--- src/rtl/decoder_rr_arbiter.sv ---
// Round-robin arbiter for eight requesters sharing a 3-to-8 decoded select.
// Grant index and one-hot grant are registered; a grant is held until done, request drop, or MAX_HOLD.
//
//   state   | meaning
//   --------+----------------------------------------------------------
//   IDLE    | no grant; arbitrate from ptr when any request is pending
//   GRANT   | gnt_idx owns the resource; hold_cnt counts owned cycles
//   RELEASE | one-cycle bus turnaround gap before arbitration resumes
module decoder_rr_arbiter #(
  parameter int MAX_HOLD = 8,
  parameter int CNT_W    = 8
) (
  input  logic       clk,
  input  logic       reset,
  input  logic [7:0] req,
  input  logic       done,
  output logic       gnt_valid,
  output logic [2:0] gnt_idx,
  output logic [7:0] gnt_onehot,
  output logic       timeout
);

  typedef enum logic [1:0] {IDLE, GRANT, RELEASE} state_t;

  state_t           state;
  logic [2:0]       ptr;
  logic [CNT_W-1:0] hold_cnt;

  logic [2:0] pick;
  logic [2:0] cand;
  logic       found;
  logic       rel_done;
  logic       rel_drop;
  logic       rel_max;

  // First set request in the order ptr, ptr+1, ..., ptr+7 with 3-bit wrap.
  always_comb begin
    pick  = ptr;
    cand  = ptr;
    found = 1'b0;
    for (int i = 0; i < 8; i++) begin
      cand = ptr + 3'(i);
      if (!found && req[cand]) begin
        pick  = cand;
        found = 1'b1;
      end
    end
  end

  assign rel_done = done;
  assign rel_drop = ~req[gnt_idx];
  assign rel_max  = (hold_cnt == CNT_W'(MAX_HOLD));

  always_ff @(posedge clk or posedge reset) begin
    if (reset) begin
      state      <= IDLE;
      ptr        <= 3'd0;
      hold_cnt   <= '0;
      gnt_valid  <= 1'b0;
      gnt_idx    <= 3'd0;
      gnt_onehot <= 8'h00;
      timeout    <= 1'b0;
    end else begin
      case (state)
        IDLE: begin
          timeout <= 1'b0;
          if (found) begin
            state      <= GRANT;
            gnt_valid  <= 1'b1;
            gnt_idx    <= pick;
            gnt_onehot <= 8'(1) << pick;
            hold_cnt   <= CNT_W'(1);
          end
        end
        GRANT: begin
          if (rel_done || rel_drop || rel_max) begin
            state      <= RELEASE;
            gnt_valid  <= 1'b0;
            gnt_onehot <= 8'h00;
            ptr        <= gnt_idx + 3'd1;
            // A normal completion on the limit cycle is not a timeout.
            timeout    <= rel_max && !rel_done && !rel_drop;
          end else begin
            hold_cnt <= hold_cnt + CNT_W'(1);
          end
        end
        RELEASE: begin
          state   <= IDLE;
          timeout <= 1'b0;
        end
        default: begin
          state      <= IDLE;
          gnt_valid  <= 1'b0;
          gnt_onehot <= 8'h00;
          timeout    <= 1'b0;
        end
      endcase
    end
  end

endmodule
--- config.mk ---
export PLATFORM = asap7
export DESIGN_NAME = decoder_rr_arbiter
export DESIGN_NICKNAME = d
export VERILOG_FILES = /design/src/rtl/decoder_rr_arbiter.sv
export SDC_FILE = /design/constraint.sdc
export NUM_CORES = 1
export LEC_CHECK = 0
export BUFFER_PORTS_ARGS = -buffer_cell BUFx2_ASAP7_75t_R
export CAP_MARGIN = 20
export CORE_AREA = 1 1 9.7 9.9
export CORNER = WC
export DETAILED_ROUTE_END_ITERATION = 8
export DIE_AREA = 0 0 10.7 10.9
export PLACE_DENSITY = 0.68
export SLEW_MARGIN = 10
export SYNTH_ARGS = -nofsm -noshare
export SYNTH_HDL_FRONTEND = slang
export SYNTH_SLANG_ARGS = --single-unit
--- constraint.sdc ---
# times in ps, capacitances in fF
create_clock -name clk -period 890 [get_ports clk]
set_clock_uncertainty 10 [all_clocks]
set_input_delay 222.5 -clock clk [delete_from_list [all_inputs] [get_ports clk]]
set_output_delay 222.5 -clock clk [all_outputs]
set_load 0.5 [all_outputs]
# Word-level counts from Yosys, hierarchy flattened
# Cells that the tools add are included.
[word_totals] ff_bits=26 out_inout_bits=13 wordCells=107
[classes] bitwise_logic=2 shift=1 order_cmp=9 reduce_logical=26 muxes=47 eq_ne=6 n_addsub=9
[ops] operator="less-than comparator 3 x 4 -> 1 bit, second input constant" n=9
[ops] operator="2-to-1 mux 8 bit" n=4
[ops] operator="binary-select mux 1 bit (select 3 bit)" n=9
[ops] operator="case mux 8 bit (3 select lines)" n=1
[ops] operator="2-to-1 mux 1 bit" n=21
[ops] operator="2-to-1 mux 3 bit" n=7
[ops] operator="case mux 8 bit (2 select lines)" n=1
[ops] operator="adder 3 bit, second input constant" n=4
[ops] operator="logical AND 1 bit" n=9
[ops] operator="adder 8 x 1 -> 8 bit, second input constant" n=1
[ops] operator="== test 8 x 4 -> 1 bit, second input constant" n=1
[ops] operator="logical NOT 1 bit" n=8
[ops] operator="left shift 1 x 3 -> 8 bit, first input constant" n=1
[ops] operator="adder 3 x 1 -> 3 bit, second input constant" n=2
[ops] operator="adder 3 x 2 -> 3 bit, second input constant" n=2
[ops] operator="!= test 2 bit, second input constant" n=3
[ops] operator="AND reduction 2 bit" n=3
[ops] operator="AND reduction 3 bit" n=2
[ops] operator="2-to-1 mux 2 bit" n=2
[ops] operator="case mux 2 bit (2 select lines)" n=1
[ops] operator="case mux 1 bit (3 select lines)" n=1
[ops] operator="== test 2 x 1 -> 1 bit, second input constant" n=1
[ops] operator="== test 2 bit, second input constant" n=1
[ops] operator="logical NOT 2 bit" n=1
[ops] operator="other kinds (3)" n=5

# Logic depth before layout (Yosys ltp)
# Gate-level depths: netlist of run 1.
[logic_depth] depth_word=27 mapped_depth=13 depth_no_buf=9

# Worst setup path after synthesis of run 1
# No wires, ideal clock.
[synth_timing] path_kind="input port to flip-flop" startpoint="input req[1]" endpoint="register hold_cnt[6]" path_slack_ps=149.0 setup_time_ps=32.4 t_required_ps=847.6 path_stages=11 arrival_ps=698.5 path_cell_list="NAND2x1 -> OA211x2 -> OR3x1 -> OA211x2 -> BUFx6f -> AND4x2 -> OA21x2 -> OR3x2 -> NOR3x2 -> OA211x2 -> BUFx6f"
[synth_via] elab_chain_len=26 word_cells_on_any_way=46 cone_classes="2 x eq/ne; 26 x mux; 1 x bitwise; 17 x reduce/logical"
[synth_rtl] item="start: declaration" line="15" rtl="input logic [7:0] req,"
[synth_rtl] item="binary-select mux 1 bit (select 3 bit)" line="43" rtl="if (!found && req[cand]) begin"
[synth_rtl] item="2-to-1 mux 1 bit (implied by the code)" line="43"
[synth_rtl] item="2-to-1 mux 1 bit" line="43"
[synth_rtl] item="logical NOT 1 bit" line="43"
[synth_rtl] item="logical AND 1 bit" line="43"
[synth_rtl] item="2-to-1 mux 1 bit" line="43"
[synth_rtl] item="logical NOT 1 bit" line="43"
[synth_rtl] item="logical AND 1 bit" line="43"
[synth_rtl] item="(+10 left out)"
[synth_rtl] item="logical NOT 1 bit" line="43"
[synth_rtl] item="logical AND 1 bit" line="43"
[synth_rtl] item="2-to-1 mux 1 bit" line="43"
[synth_rtl] item="logical NOT 1 bit" line="43"
[synth_rtl] item="logical AND 1 bit" line="43"
[synth_rtl] item="2-to-1 mux 1 bit" line="43"
[synth_rtl] item="!= test 2 bit (no source line)"
[synth_rtl] item="AND reduction 3 bit (no source line) (*)"
[synth_rtl] item="end signal: assignment" line="84" rtl="hold_cnt <= hold_cnt + CNT_W'(1);"
[synth_rtl] item="end: declaration" line="27" rtl="logic [CNT_W-1:0] hold_cnt;"
# Every way passes the cells marked *; elsewhere a longest branch is shown, timed or not. The select of a mux whose other input is x is not followed.
# A chain may end at the register's enable or synchronous reset.

# Final worst setup path of run 1
[layout_timing] startpoint="register ptr[1]" endpoint="register hold_cnt[5]"
[layout_via] elab_chain_len=26 word_cells_on_any_way=47 cone_classes="7 x add/sub; 1 x eq/ne; 24 x mux; 15 x reduce/logical"
[layout_rtl] item="start: declaration" line="26" rtl="logic [2:0] ptr;"
[layout_rtl] item="start signal: assignment" line="80" rtl="ptr <= gnt_idx + 3'd1;"
[layout_rtl] item="parallel branches: the longest is 23 deep, another holds adder 3 x 1 -> 3 bit"
[layout_rtl] item="2-to-1 mux 1 bit (*)" line="43"
[layout_rtl] item="!= test 2 bit (no source line) (*)"
[layout_rtl] item="AND reduction 3 bit (no source line) (*)"
# Mark *: on every way between the ends. The select of a mux whose other input is x is not followed.

==> run summary, run 1 <==
status: finished clean
root buffer cell: BUFx2
vias in the first global route: 2222
Mapped Cells: 261
asr flop ratio synth: 100%
PwrDens: 7270 nW/µm²
sequential power share: 17.5%
Clock Path Buffers: 2
Final Setup Violations: 0
simple logic cell fraction of the synthesized area: 26.8%
Setup WS post-layout: 141 ps
# rows: 32
vias: 2423
Pre-antenna DRT Iters: 4
first-pass GRT wire length: 1030 µm
worst hold stages: 1
core box area: 74.6 µm²
later-pin clock latency in the skew report: 76 ps
Commonest cells post-synth: INVx1 (30), DFFASRHQNx1 (26), OA211x2 (25)
PostCTS Resize Cnt: 0
Final Hold Fails: 0
slew of the pin with the lowest slew margin: 185 ps
Worst Setup End Kind: flop
Comb pwr share: 78.2%
Max Cap Viol: 0
hold_buf cts: 0
routability cong.: 0.541
Max H-tree Level: 1
Seq/Total Area, Yosys: 29.6%
most numerous cell in the Yosys netlist: INVx1
complex-gate fraction of the synthesized area: 26.8%
period utilization: 84.1%
Die ar.: 117 µm²
CTS buffer count: 3
dpl hpwl: 489 µm
crit path kind: reg2reg
setup bufs post-CTS: 0
Net Sw Frac: 47.5%
largest family of logic cells by synthesized area: compound AO/OA/AOI/OAI gates
P_sw: 125 µW
Setup TNS Final: 0 ps
Ant. Diodes: 0
Synth Cell Area: 33.2 µm²
GRT Total Usage: 6.62%
Hold WC Path Type: reg2reg
width of the chip: 10.7 µm
Synth Register Bits: 26
fin crit period: 749 ps
xor/xnor share of the synthesized area: 5.39%
DR vias/cell: 6.71
DRT iter0 DRCs: 54
CP startpoint kind: flop
final-stage net count: 309
proportion of layout cells with a drive suffix above 1: 36.4%
Main synth FF type: DFFASRHQNx1
CP Max Fanout: 14
Layout area overhead: 9.39%
Max transition margin: 42.0%
leakage: 0.342 µW
area share of the largest cell type after synthesis: 29.6%
die height: 10.9 µm
largest area contributor in the netlist: DFFASRHQNx1
pre-CTS setup slack: 118 ps
drt drc: 0
Synth area leaders: DFFASRHQNx1 (30%), OA211x2 (8.8%), NAND2x1 (6.3%), OR3x1 (4.5%), AND2x2 (4.2%)
Clk pin slew, worst setup/hold paths: 68 ps
Initial Util: 44.5%
routed len/inst: 1.67 µm
average cell area after synthesis: 0.127 µm²
maximum VDD drop: 1.64 mV
Arr. time, crit path: 787 ps
Total Wirelength: 604 µm
worst endpoint required time: 928 ps
Ys Warns: 1
io pins: 24
CTS tree: done
Overflow after GRT: 0
largest net degree at the start of global routing: 27
Max Slew Vio Count: 0
fill count: 434
Reg2Reg Depth: 10
P_int: 138 µW
CTS sink count: 26
overall power: 264 µW
Port Buffer Count: 23
RSZ-0062 raised after global routing: false
Clock power frac: 4.3%
Antenna Nets Post-Route: 0
Adder-Cell Fraction of Synth Area: 0%
Yosys cell types: 38
Fmax: 1340 MHz
## critical path: stages (launching register included)
cell         delay (ps)
DFFASRHQNx1         178
BUFx2                73
NAND2x1              19
OA211x2              57
OR3x1                64
OA211x2              79
AND4x2               41
OA21x2               51
OR3x2                79
OA21x2               46
NOR3x1               19
## layout by cell type, fill, tap and decap left out, types with 4 or more instances in the layout
| master | instances |
|---|---|
| INVx1 | 30 |
| BUFx2 | 30 |
| DFFASRHQNx1 | 26 |
| TIEHIx1 | 26 |
| OA211x2 | 25 |
| NAND2x1 | 24 |
| OR3x1 | 17 |
| AND2x2 | 16 |
| OA21x2 | 11 |
| OAI21x1 | 10 |
| AO32x1 | 8 |
| XNOR2x2 | 7 |
| AO21x1 | 7 |
| OR2x2 | 7 |
| NOR2x1 | 6 |
| AND4x1 | 6 |
| AND3x1 | 6 |
| AOI21x1 | 4 |
## power by group through the flow
| stage | clock (µW) | combinational (µW) | sequential [µW] |
|---|---|---|---|
| after floorplan | 0 | 206 | 39.2 |
| after global placement | 0 | 205 | 46.9 |
| after detailed placement | 0 | 206 | 46.9 |
| after CTS | 11.6 | 207 | 46.3 |
| after global routing | 12.4 | 218 | 47.1 |
| final | 11.3 | 207 | 46.2 |
## registers in the layout, summed over array words and instances, names as in the netlist
name        cells
hold_cnt        8
gnt_idx         3
timeout         1
gnt_valid       1
ptr             3
gnt_onehot      8
state           2
## cells by family after synthesis
kind of cell	after synthesis
compound gates	76
simple gates	94
other cells	1
xor+xnor	11
flops	26
buf+inv	53
## final cells by class
type	count	area (µm²)	share of cell area, %
clock buffer	3	0.219	0.601
clock inverter	1	0.0729	0.200
inverter	32	1.47	4.05
multi-input combinational	181	19.6	54.0
sequential	26	9.86	27.1
tap	64	1.87	5.13
tie	26	1.14	3.13
timing repair buffer	28	2.11	5.81
## worst paths after layout
| kind | start | to | slack, ps |
|---|---|---|---|
| max | ptr[1]$_DFFE_PP0P_ | hold_cnt[5]$_DFFE_PP0P_ | 141 |
| min | hold_cnt[1]$_DFFE_PP0P_ | hold_cnt[1]$_DFFE_PP0P_ | 78 |
| max reg2reg | ptr[1]$_DFFE_PP0P_ | hold_cnt[5]$_DFFE_PP0P_ | 141 |
| min reg2reg | hold_cnt[1]$_DFFE_PP0P_ | hold_cnt[1]$_DFFE_PP0P_ | 78 |
| max in group asynchronous | reset | ptr[2]$_DFFE_PP0P_ | 633 |
| min in group asynchronous | reset | gnt_idx[0]$_DFFE_PP0P_ | 190 |
## per-stage QoR
| stage | std cells | hold slack [ps] | utilization (%) | cell area, µm² |
|---|---|---|---|---|
| floorplan | 286 | 76.0 | - | 34.3 |
| global placement | 357 | 79.8 | 48.3 | 36.1 |
| detailed placement | 357 | 81.0 | 48.3 | 36.1 |
| CTS | 361 | 78.4 | 48.7 | 36.4 |
| global route | 361 | 81.0 | 48.7 | 36.4 |
| finish | 361 | 77.7 | 48.7 | 36.4 |
## metal layers
layer  wire length, µm  global-route usage [%]  share of wire (%)
M2                 244                    16.3                 40
M3                 296                    12.7                 49
M4                  54                    2.20                8.9
M5                  10                    1.03                1.7
M6                   0                       0                  0
M7                   0                       0                  0
Note: power is estimated with default switching activity, not from simulation.
==> inputs of run 2 (changes only) <==
- ABC_AREA: default -> 1
- CORE_AREA: 1 1 9.7 9.9 -> 1 1 10.6 10.8
- DIE_AREA: 0 0 10.7 10.9 -> 0 0 11.6 11.8
- clock period: 890 -> 730 ps (I/O delays scaled with it)
==> run 2 against run 1 <==
Hold slack lost 2.1 ps. Core utilization is 0.61 points higher. Area after synthesis is 22% higher. Cell count up 29%. Critical endpoint is now gnt_onehot[1]$_DFFE_PP0P_. Critical path type unchanged. Sequential share of layout area down 5.6 points. Die area increased by 17%. Non-clock buffer count grew 13. Register-to-register slack lost 110 ps. Critical path depth rose by 5. Highest routed layer unchanged. Synthesized cell count up 28%.
==> run summary, run 2 <==
status: finished clean (unchanged)
CTS buffer count: 3 (unchanged)
Pre-antenna DRT Iters: 3 (was 4)
worst endpoint required time: 763 ps (was 928 ps)
drt drc: 0 (unchanged)
Max H-tree Level: 1 (unchanged)
core box area: 92.9 µm² (was 74.6 µm²)
DRT iter0 DRCs: 72 (was 54)
routed len/inst: 1.61 µm (was 1.67 µm)
M3 wire len: 393 µm (was 296 µm)
vias in the first global route: 2743 (was 2222)
M2 usage: 16.2% (was 16.3%)
proportion of layout cells with a drive suffix above 1: 23.0% (was 36.4%)
Port Buffer Count: 23 (unchanged)
CP Max Fanout: 6 (was 14)
area share of the largest cell type after synthesis: 24.3% (was 29.6%)
Layout area overhead: 12.9% (was 9.39%)
critical-path cell list: BUFx3 -> XOR2x2 -> BUFx2 -> NAND2x1 -> AOI21x1 -> NOR2x1 -> NAND3x1 -> NOR3x2 -> NAND2x2 -> NOR2x1 -> NOR2x1 -> OAI21x1 -> NOR2x1 -> NAND2x1 -> OAI21x1 (was BUFx2 -> NAND2x1 -> OA211x2 -> OR3x1 -> OA211x2 -> AND4x2 -> OA21x2 -> OR3x2 -> OA21x2 -> NOR3x1)
dpl cell area: 44.9 µm² (was 36.1 µm²)
final-stage net count: 407 (was 309)
root buffer cell: BUFx2 (unchanged)
slew of the pin with the lowest slew margin: 237 ps (was 185 ps)
slowest stage cell, crit path: DFFASRHQNx1 (unchanged)
top flop regs: gnt_onehot x8, hold_cnt x8 (unchanged)
WL M4: 38 µm (was 54 µm)
Synth Register Bits: 26 (unchanged)
Worst Setup End Kind: flop (unchanged)
most common cell after layout, fill and taps aside: NOR2x1
Final Setup Violations: 0 (unchanged)
CTS tree: done (unchanged)
largest delay contributor family on the critical path: simple AND/OR/NAND/NOR gates (was compound AO/OA/AOI/OAI gates)
largest area contributor in the netlist: DFFASRHQNx1 (unchanged)
CTS sink count: 26 (unchanged)
asr flop ratio synth: 100% (unchanged)
Die ar.: 137 µm² (was 117 µm²)
Seq/Total Area, Yosys: 24.3% (was 29.6%)
later-pin clock latency in the skew report: 75 ps (was 76 ps)
CP dominant cell by count: NOR2x1
Clk pin slew, worst setup/hold paths: 66 ps (was 68 ps)
Max Slew Vio Count: 0 (unchanged)
DR vias/cell: 6.11 (was 6.71)
Fmax: 1430 MHz (was 1340 MHz)
CP startpoint kind: flop (unchanged)
Hold WC Path Type: reg2reg (unchanged)
largest net degree at the start of global routing: 19 (was 27)
vias: 2854 (was 2423)
width of the chip: 11.6 µm (was 10.7 µm)
M2 WL: 301 µm (was 244 µm)
Mapped Cells: 335 (was 261)
hold path start: hold_cnt[1]$_DFFE_PP0P_ (unchanged)
Antenna Nets Post-Route: 0 (unchanged)
Total Wirelength: 752 µm (was 604 µm)
dpl hpwl: 623 µm (was 489 µm)
GRT Total Usage: 6.87% (was 6.62%)
M4 Usage GRT: 0.814% (was 2.20%)
Setup TNS Final: 0 ps (unchanged)
period utilization: 95.6% (was 84.1%)
post-route cell area: 45.8 µm² (was 36.4 µm²)
RR Endpoint: gnt_onehot[1]$_DFFE_PP0P_ (was hold_cnt[5]$_DFFE_PP0P_)
first-pass GRT wire length: 1260 µm (was 1030 µm)
WP buf/inv: 2 (was 1)
# rows: 36 (was 32)
Commonest cells post-synth: NOR2x1 (54), INVx1 (43), NAND2x1 (42) (was INVx1 (30), DFFASRHQNx1 (26), OA211x2 (25))
GR peak layer: M2 (unchanged)
Synth Cell Area: 40.6 µm² (was 33.2 µm²)
critical path's largest stage delay: 122 ps (was 178 ps)
Main synth FF type: DFFASRHQNx1 (unchanged)
Yosys cell types: 34 (was 38)
worst r2r src: ptr[1]$_DFFE_PP0P_ (unchanged)
r2r setup slk: 32 ps (was 141 ps)
Ys Warns: 1 (unchanged)
Initial Util: 43.7% (was 44.5%)
average cell area after synthesis: 0.121 µm² (was 0.127 µm²)
crit path kind: reg2reg (unchanged)
Reg2Reg Depth: 15 (was 10)
die height: 11.8 µm (was 10.9 µm)
Overflow after GRT: 0 (unchanged)
Worst Hold Endpoint: hold_cnt[1]$_DFFE_PP0P_ (unchanged)
Synth area leaders: DFFASRHQNx1 (24%), NOR2x1 (12%), AOI21x1 (10%), NAND2x1 (9.1%), OAI21x1 (8.9%) (was DFFASRHQNx1 (30%), OA211x2 (8.8%), NAND2x1 (6.3%), OR3x1 (4.5%), AND2x2 (4.2%))
Max Cap Viol: 0 (unchanged)
RSZ-0062 raised after global routing: false (unchanged)
routability cong.: 0.568 (was 0.541)
worst hold stages: 1 (unchanged)
GRT M3 Usage: 14.8% (was 12.7%)
Max transition margin: 26.1% (was 42.0%)
fin crit period: 698 ps (was 749 ps)
Final Hold Fails: 0 (unchanged)
Arr. time, crit path: 731 ps (was 787 ps)
most numerous cell in the Yosys netlist: NOR2x1 (was INVx1)
Clock Path Buffers: 2 (unchanged)
most frequent cells in the layout: NOR2x1 (54), INVx1 (43), BUFx2 (41), NAND2x1 (40), AOI21x1 (36) (was INVx1 (30), BUFx2 (30), DFFASRHQNx1 (26), TIEHIx1 (26), OA211x2 (25))
Ant. Diodes: 0 (unchanged)
io pins: 24 (unchanged)
-- run 2: final cells by class --
cell class | count | area [µm²]
clock buffers | 4 | 0.394
tie cells | 26 | 1.14
repair buffers | 41 | 3.09
inverters | 46 | 2.11
multi-input cells | 252 | 27.1
fillers | 511 | 47.1
well taps | 72 | 2.10
flip-flops and latches | 26 | 9.86
-- run 2: cells by family (layout without fill, tap and decap cells) --
group           Yosys count  count (layout)  share of synthesized area (%)
buf+inv                  56              91                           9.05
flops                    26              26                           24.3
other cells               1              26                          0.108
xor+xnor                  8               8                           3.20
simple gates            148             148                           37.0
compound gates           96              96                           26.3
-- run 2: layer usage --
layer / part of all wire, % / vias up
M3: 52 / 105
M4: 5.1 / 22
M5: 2.4 / 0
M1: - / 1172
M6: 0 / 0
M7: 0 / -
M2: 40 / 1555
-- run 2: worst max-delay path by stage --
stage	startpoint	to	slack [ps]	cells after the start
3_3_place_gp	req[0]	gnt_onehot[1]$_DFFE_PP0P_	8	16
2_1_floorplan	ptr[1]$_DFFE_PP0P_	gnt_onehot[1]$_DFFE_PP0P_	51	14
4_1_cts	ptr[1]$_DFFE_PP0P_	gnt_onehot[1]$_DFFE_PP0P_	6	15
6_report	ptr[1]$_DFFE_PP0P_	gnt_onehot[1]$_DFFE_PP0P_	32	15
3_5_place_dp	req[0]	gnt_onehot[1]$_DFFE_PP0P_	0.1	16
5_1_grt	ptr[0]$_DFFE_PP0P_	gnt_onehot[6]$_DFFE_PP0P_	4	16
-- run 2: stage by stage --
stage                     worst slack (ps)  hold slack [ps]  cells  utilization [%]
final                                 32.2             75.6    467             49.3
after global routing                  3.76             80.4    467             49.3
after CTS                             5.82             75.6    463             48.8
after detailed placement             0.103             77.5    458             48.3
after global placement                7.96             75.8    458             48.3
after floorplan                       50.8             73.9    360                -
-- run 2: worst reg2reg max path, delay by kind of cell, from the launching register on --
kind                   cells  stage delay [ps]
AND/OR/NAND/NOR            9              294
AO/OA/AOI/OAI              3               67
buffers and inverters      2              101
XOR/XNOR                   1               73
flip-flops                 1              122
-- run 2: timing repair --
item / 4_1_cts / 5_1_grt
hold buffers: 0 / 0
gates resized for setup: 0 / 5
setup buffers: 1 / 4
pin swaps: 1 / 3
setup endpoints to repair: 1 / 8
gates cloned: 0 / 0
Power of run 2 is not shown: default switching activity piles up to over one toggle a cycle in this logic, so the estimate is an artifact.
==> inputs of run 3 (changes only) <==
- clock period: 730 -> 822 ps (I/O delays scaled with it)
==> run 3 against run 2 <==
First-iteration DRC count decreased by 31%. Worst setup slack improved by 28 ps. Maximum frequency decreased by 8.5%. Cell count decreased by 1.7%. Non-clock buffer count decreased by 8.
==> run summary, run 3 (same netlist as run 2, synthesis figures left out) <==
critical-path cell list: BUFx2 -> NAND2x1 -> AOI21x1 -> OAI21x1 -> INVx1 -> NOR2x1 -> NAND3x1 -> NOR3x2 -> NAND2x1 -> NOR2x1 -> NOR2x1 -> OAI21x1 -> NOR2x1 -> NAND2x1 -> OAI21x1 (was BUFx3 -> XOR2x2 -> BUFx2 -> NAND2x1 -> AOI21x1 -> NOR2x1 -> NAND3x1 -> NOR3x2 -> NAND2x2 -> NOR2x1 -> NOR2x1 -> OAI21x1 -> NOR2x1 -> NAND2x1 -> OAI21x1)
Max H-tree Level: 1 (unchanged)
die height: 11.8 µm (unchanged)
crit path kind: reg2reg (unchanged)
RSZ-0062 raised after global routing: false (unchanged)
most frequent cells in the layout: NOR2x1 (54), INVx1 (43), NAND2x1 (42), AOI21x1 (36), BUFx2 (36) (was NOR2x1 (54), INVx1 (43), BUFx2 (41), NAND2x1 (40), AOI21x1 (36))
pre-CTS setup slack: 67.9 ps (was 0.103 ps)
Fmax: 1310 MHz (was 1430 MHz)
WP buf/inv: 2 (unchanged)
Total Wirelength: 724 µm (was 752 µm)
status: finished clean (unchanged)
largest net degree at the start of global routing: 20 (was 19)
CTS sink count: 26 (unchanged)
fin crit period: 762 ps (was 698 ps)
hold path start: hold_cnt[1]$_DFFE_PP0P_ (unchanged)
DRT iter0 DRCs: 50 (was 72)
worst endpoint required time: 857 ps (was 763 ps)
CP dominant cell by count: NOR2x1 (unchanged)
Arr. time, crit path: 797 ps (was 731 ps)
Max Cap Viol: 0 (unchanged)
routed len/inst: 1.58 µm (was 1.61 µm)
Setup WS post-layout: 59.8 ps (was 32.2 ps)
later-pin clock latency in the skew report: 75 ps (about the same)
Post-Place Cells: 455 (was 458)
Setup TNS Final: 0 ps (unchanged)
vias in the first global route: 2723 (was 2743)
Clock Path Buffers: 2 (unchanged)
Layout area overhead: 10.6% (was 12.9%)
fill count: 539 (was 511)
final-stage net count: 399 (was 407)
drt drc: 0 (unchanged)
Die ar.: 137 µm² (unchanged)
CTS tree: done (unchanged)
routability cong.: 0.578 (was 0.568)
Reg2Reg Depth: 15 (unchanged)
largest delay contributor family on the critical path: simple AND/OR/NAND/NOR gates (unchanged)
Clk pin slew, worst setup/hold paths: 68 ps (was 66 ps)
period utilization: 92.7% (was 95.6%)
critical path's largest stage delay: 165 ps (was 122 ps)
core box area: 92.9 µm² (unchanged)
RR Endpoint: gnt_onehot[3]$_DFFE_PP0P_ (was gnt_onehot[1]$_DFFE_PP0P_)
Initial Util: 43.7% (unchanged)
worst hold stages: 1 (unchanged)
Final Setup Violations: 0 (unchanged)
most common cell after layout, fill and taps aside: NOR2x1 (unchanged)
CP Max Fanout: 9 (was 6)
proportion of layout cells with a drive suffix above 1: 20.9% (was 23.0%)
CTS buffer count: 3 (unchanged)
vias: 2858 (was 2854)
Ant. Diodes: 0 (unchanged)
top flop regs: gnt_onehot x8, hold_cnt x8 (unchanged)
dpl hpwl: 611 µm (was 623 µm)
slew of the pin with the lowest slew margin: 168 ps (was 237 ps)
Final Hold Fails: 0 (unchanged)
Worst Hold Endpoint: hold_cnt[1]$_DFFE_PP0P_ (unchanged)
setup bufs post-CTS: 0 (was 1)
first-pass GRT wire length: 1230 µm (was 1260 µm)
DR vias/cell: 6.23 (was 6.11)
CP Depth: 15 (unchanged)
Pre-antenna DRT Iters: 2 (was 3)
Worst Setup End Kind: flop (unchanged)
Port Buffer Count: 23 (unchanged)
Max Slew Vio Count: 0 (unchanged)
CP startpoint kind: flop (unchanged)
Finished Layout Cells: 459 (was 467)
# rows: 36 (unchanged)
PostCTS Resize Cnt: 0 (unchanged)
hold_buf cts: 0 (unchanged)
Antenna Nets Post-Route: 0 (unchanged)
width of the chip: 11.6 µm (unchanged)
worst r2r src: ptr[0]$_DFFE_PP0P_ (was ptr[1]$_DFFE_PP0P_)
Max transition margin: 47.4% (was 26.1%)
Overflow after GRT: 0 (unchanged)
r2r setup slk: 60 ps (was 32 ps)
io pins: 24 (unchanged)
slowest stage cell, crit path: DFFASRHQNx1 (unchanged)
GRT Total Usage: 6.67% (was 6.87%)
root buffer cell: BUFx2 (unchanged)
Hold WC Path Type: reg2reg (unchanged)
-- run 3: layout make-up --
class | count | area, µm² | area share (%)
Clock buffer | 3 | 0.219 | 0.487
Tap cell | 72 | 2.10 | 4.68
Tie cell | 26 | 1.14 | 2.53
Timing Repair Buffer | 33 | 2.41 | 5.36
Sequential cell | 26 | 9.86 | 22.0
Multi-Input combinational cell | 252 | 27.0 | 60.2
Inverter | 46 | 2.08 | 4.64
Clock inverter | 1 | 0.0729 | 0.162
-- run 3: how the worst max path moves through the flow --
stage / to / from / slack [ps]
floorplan: gnt_onehot[1]$_DFFE_PP0P_ / req[5] / 128
global placement: gnt_onehot[3]$_DFFE_PP0P_ / req[7] / 74
detailed placement: gnt_onehot[3]$_DFFE_PP0P_ / req[1] / 68
CTS: gnt_onehot[3]$_DFFE_PP0P_ / ptr[0]$_DFFE_PP0P_ / 59
global route: gnt_onehot[1]$_DFFE_PP0P_ / ptr[0]$_DFFE_PP0P_ / 22
finish: gnt_onehot[3]$_DFFE_PP0P_ / ptr[0]$_DFFE_PP0P_ / 60
-- run 3: routing by layer --
layer  share of wire (%)  global-route usage, %  wire (µm)  vias up
M6                     0                      0          0        0
M3                    52                   14.5        376      117
M2                    39                   15.6        283     1567
M1                     -                      -          -     1155
M4                   6.6                  0.989         48       19
M5                   2.1                   1.20         15        0
M7                     0                      0          0        -
-- run 3: metrics by stage --
step | util, % | cell area, µm² | hold WS [ps]
after floorplan | - | 41.7 | 73.9
after global placement | 48.0 | 44.6 | 76.3
after detailed placement | 48.0 | 44.6 | 77.8
after CTS | 48.3 | 44.9 | 75.3
after global routing | 48.3 | 44.9 | 79.5
final | 48.3 | 44.9 | 75.2
Power of run 3 is left out for the same reason.
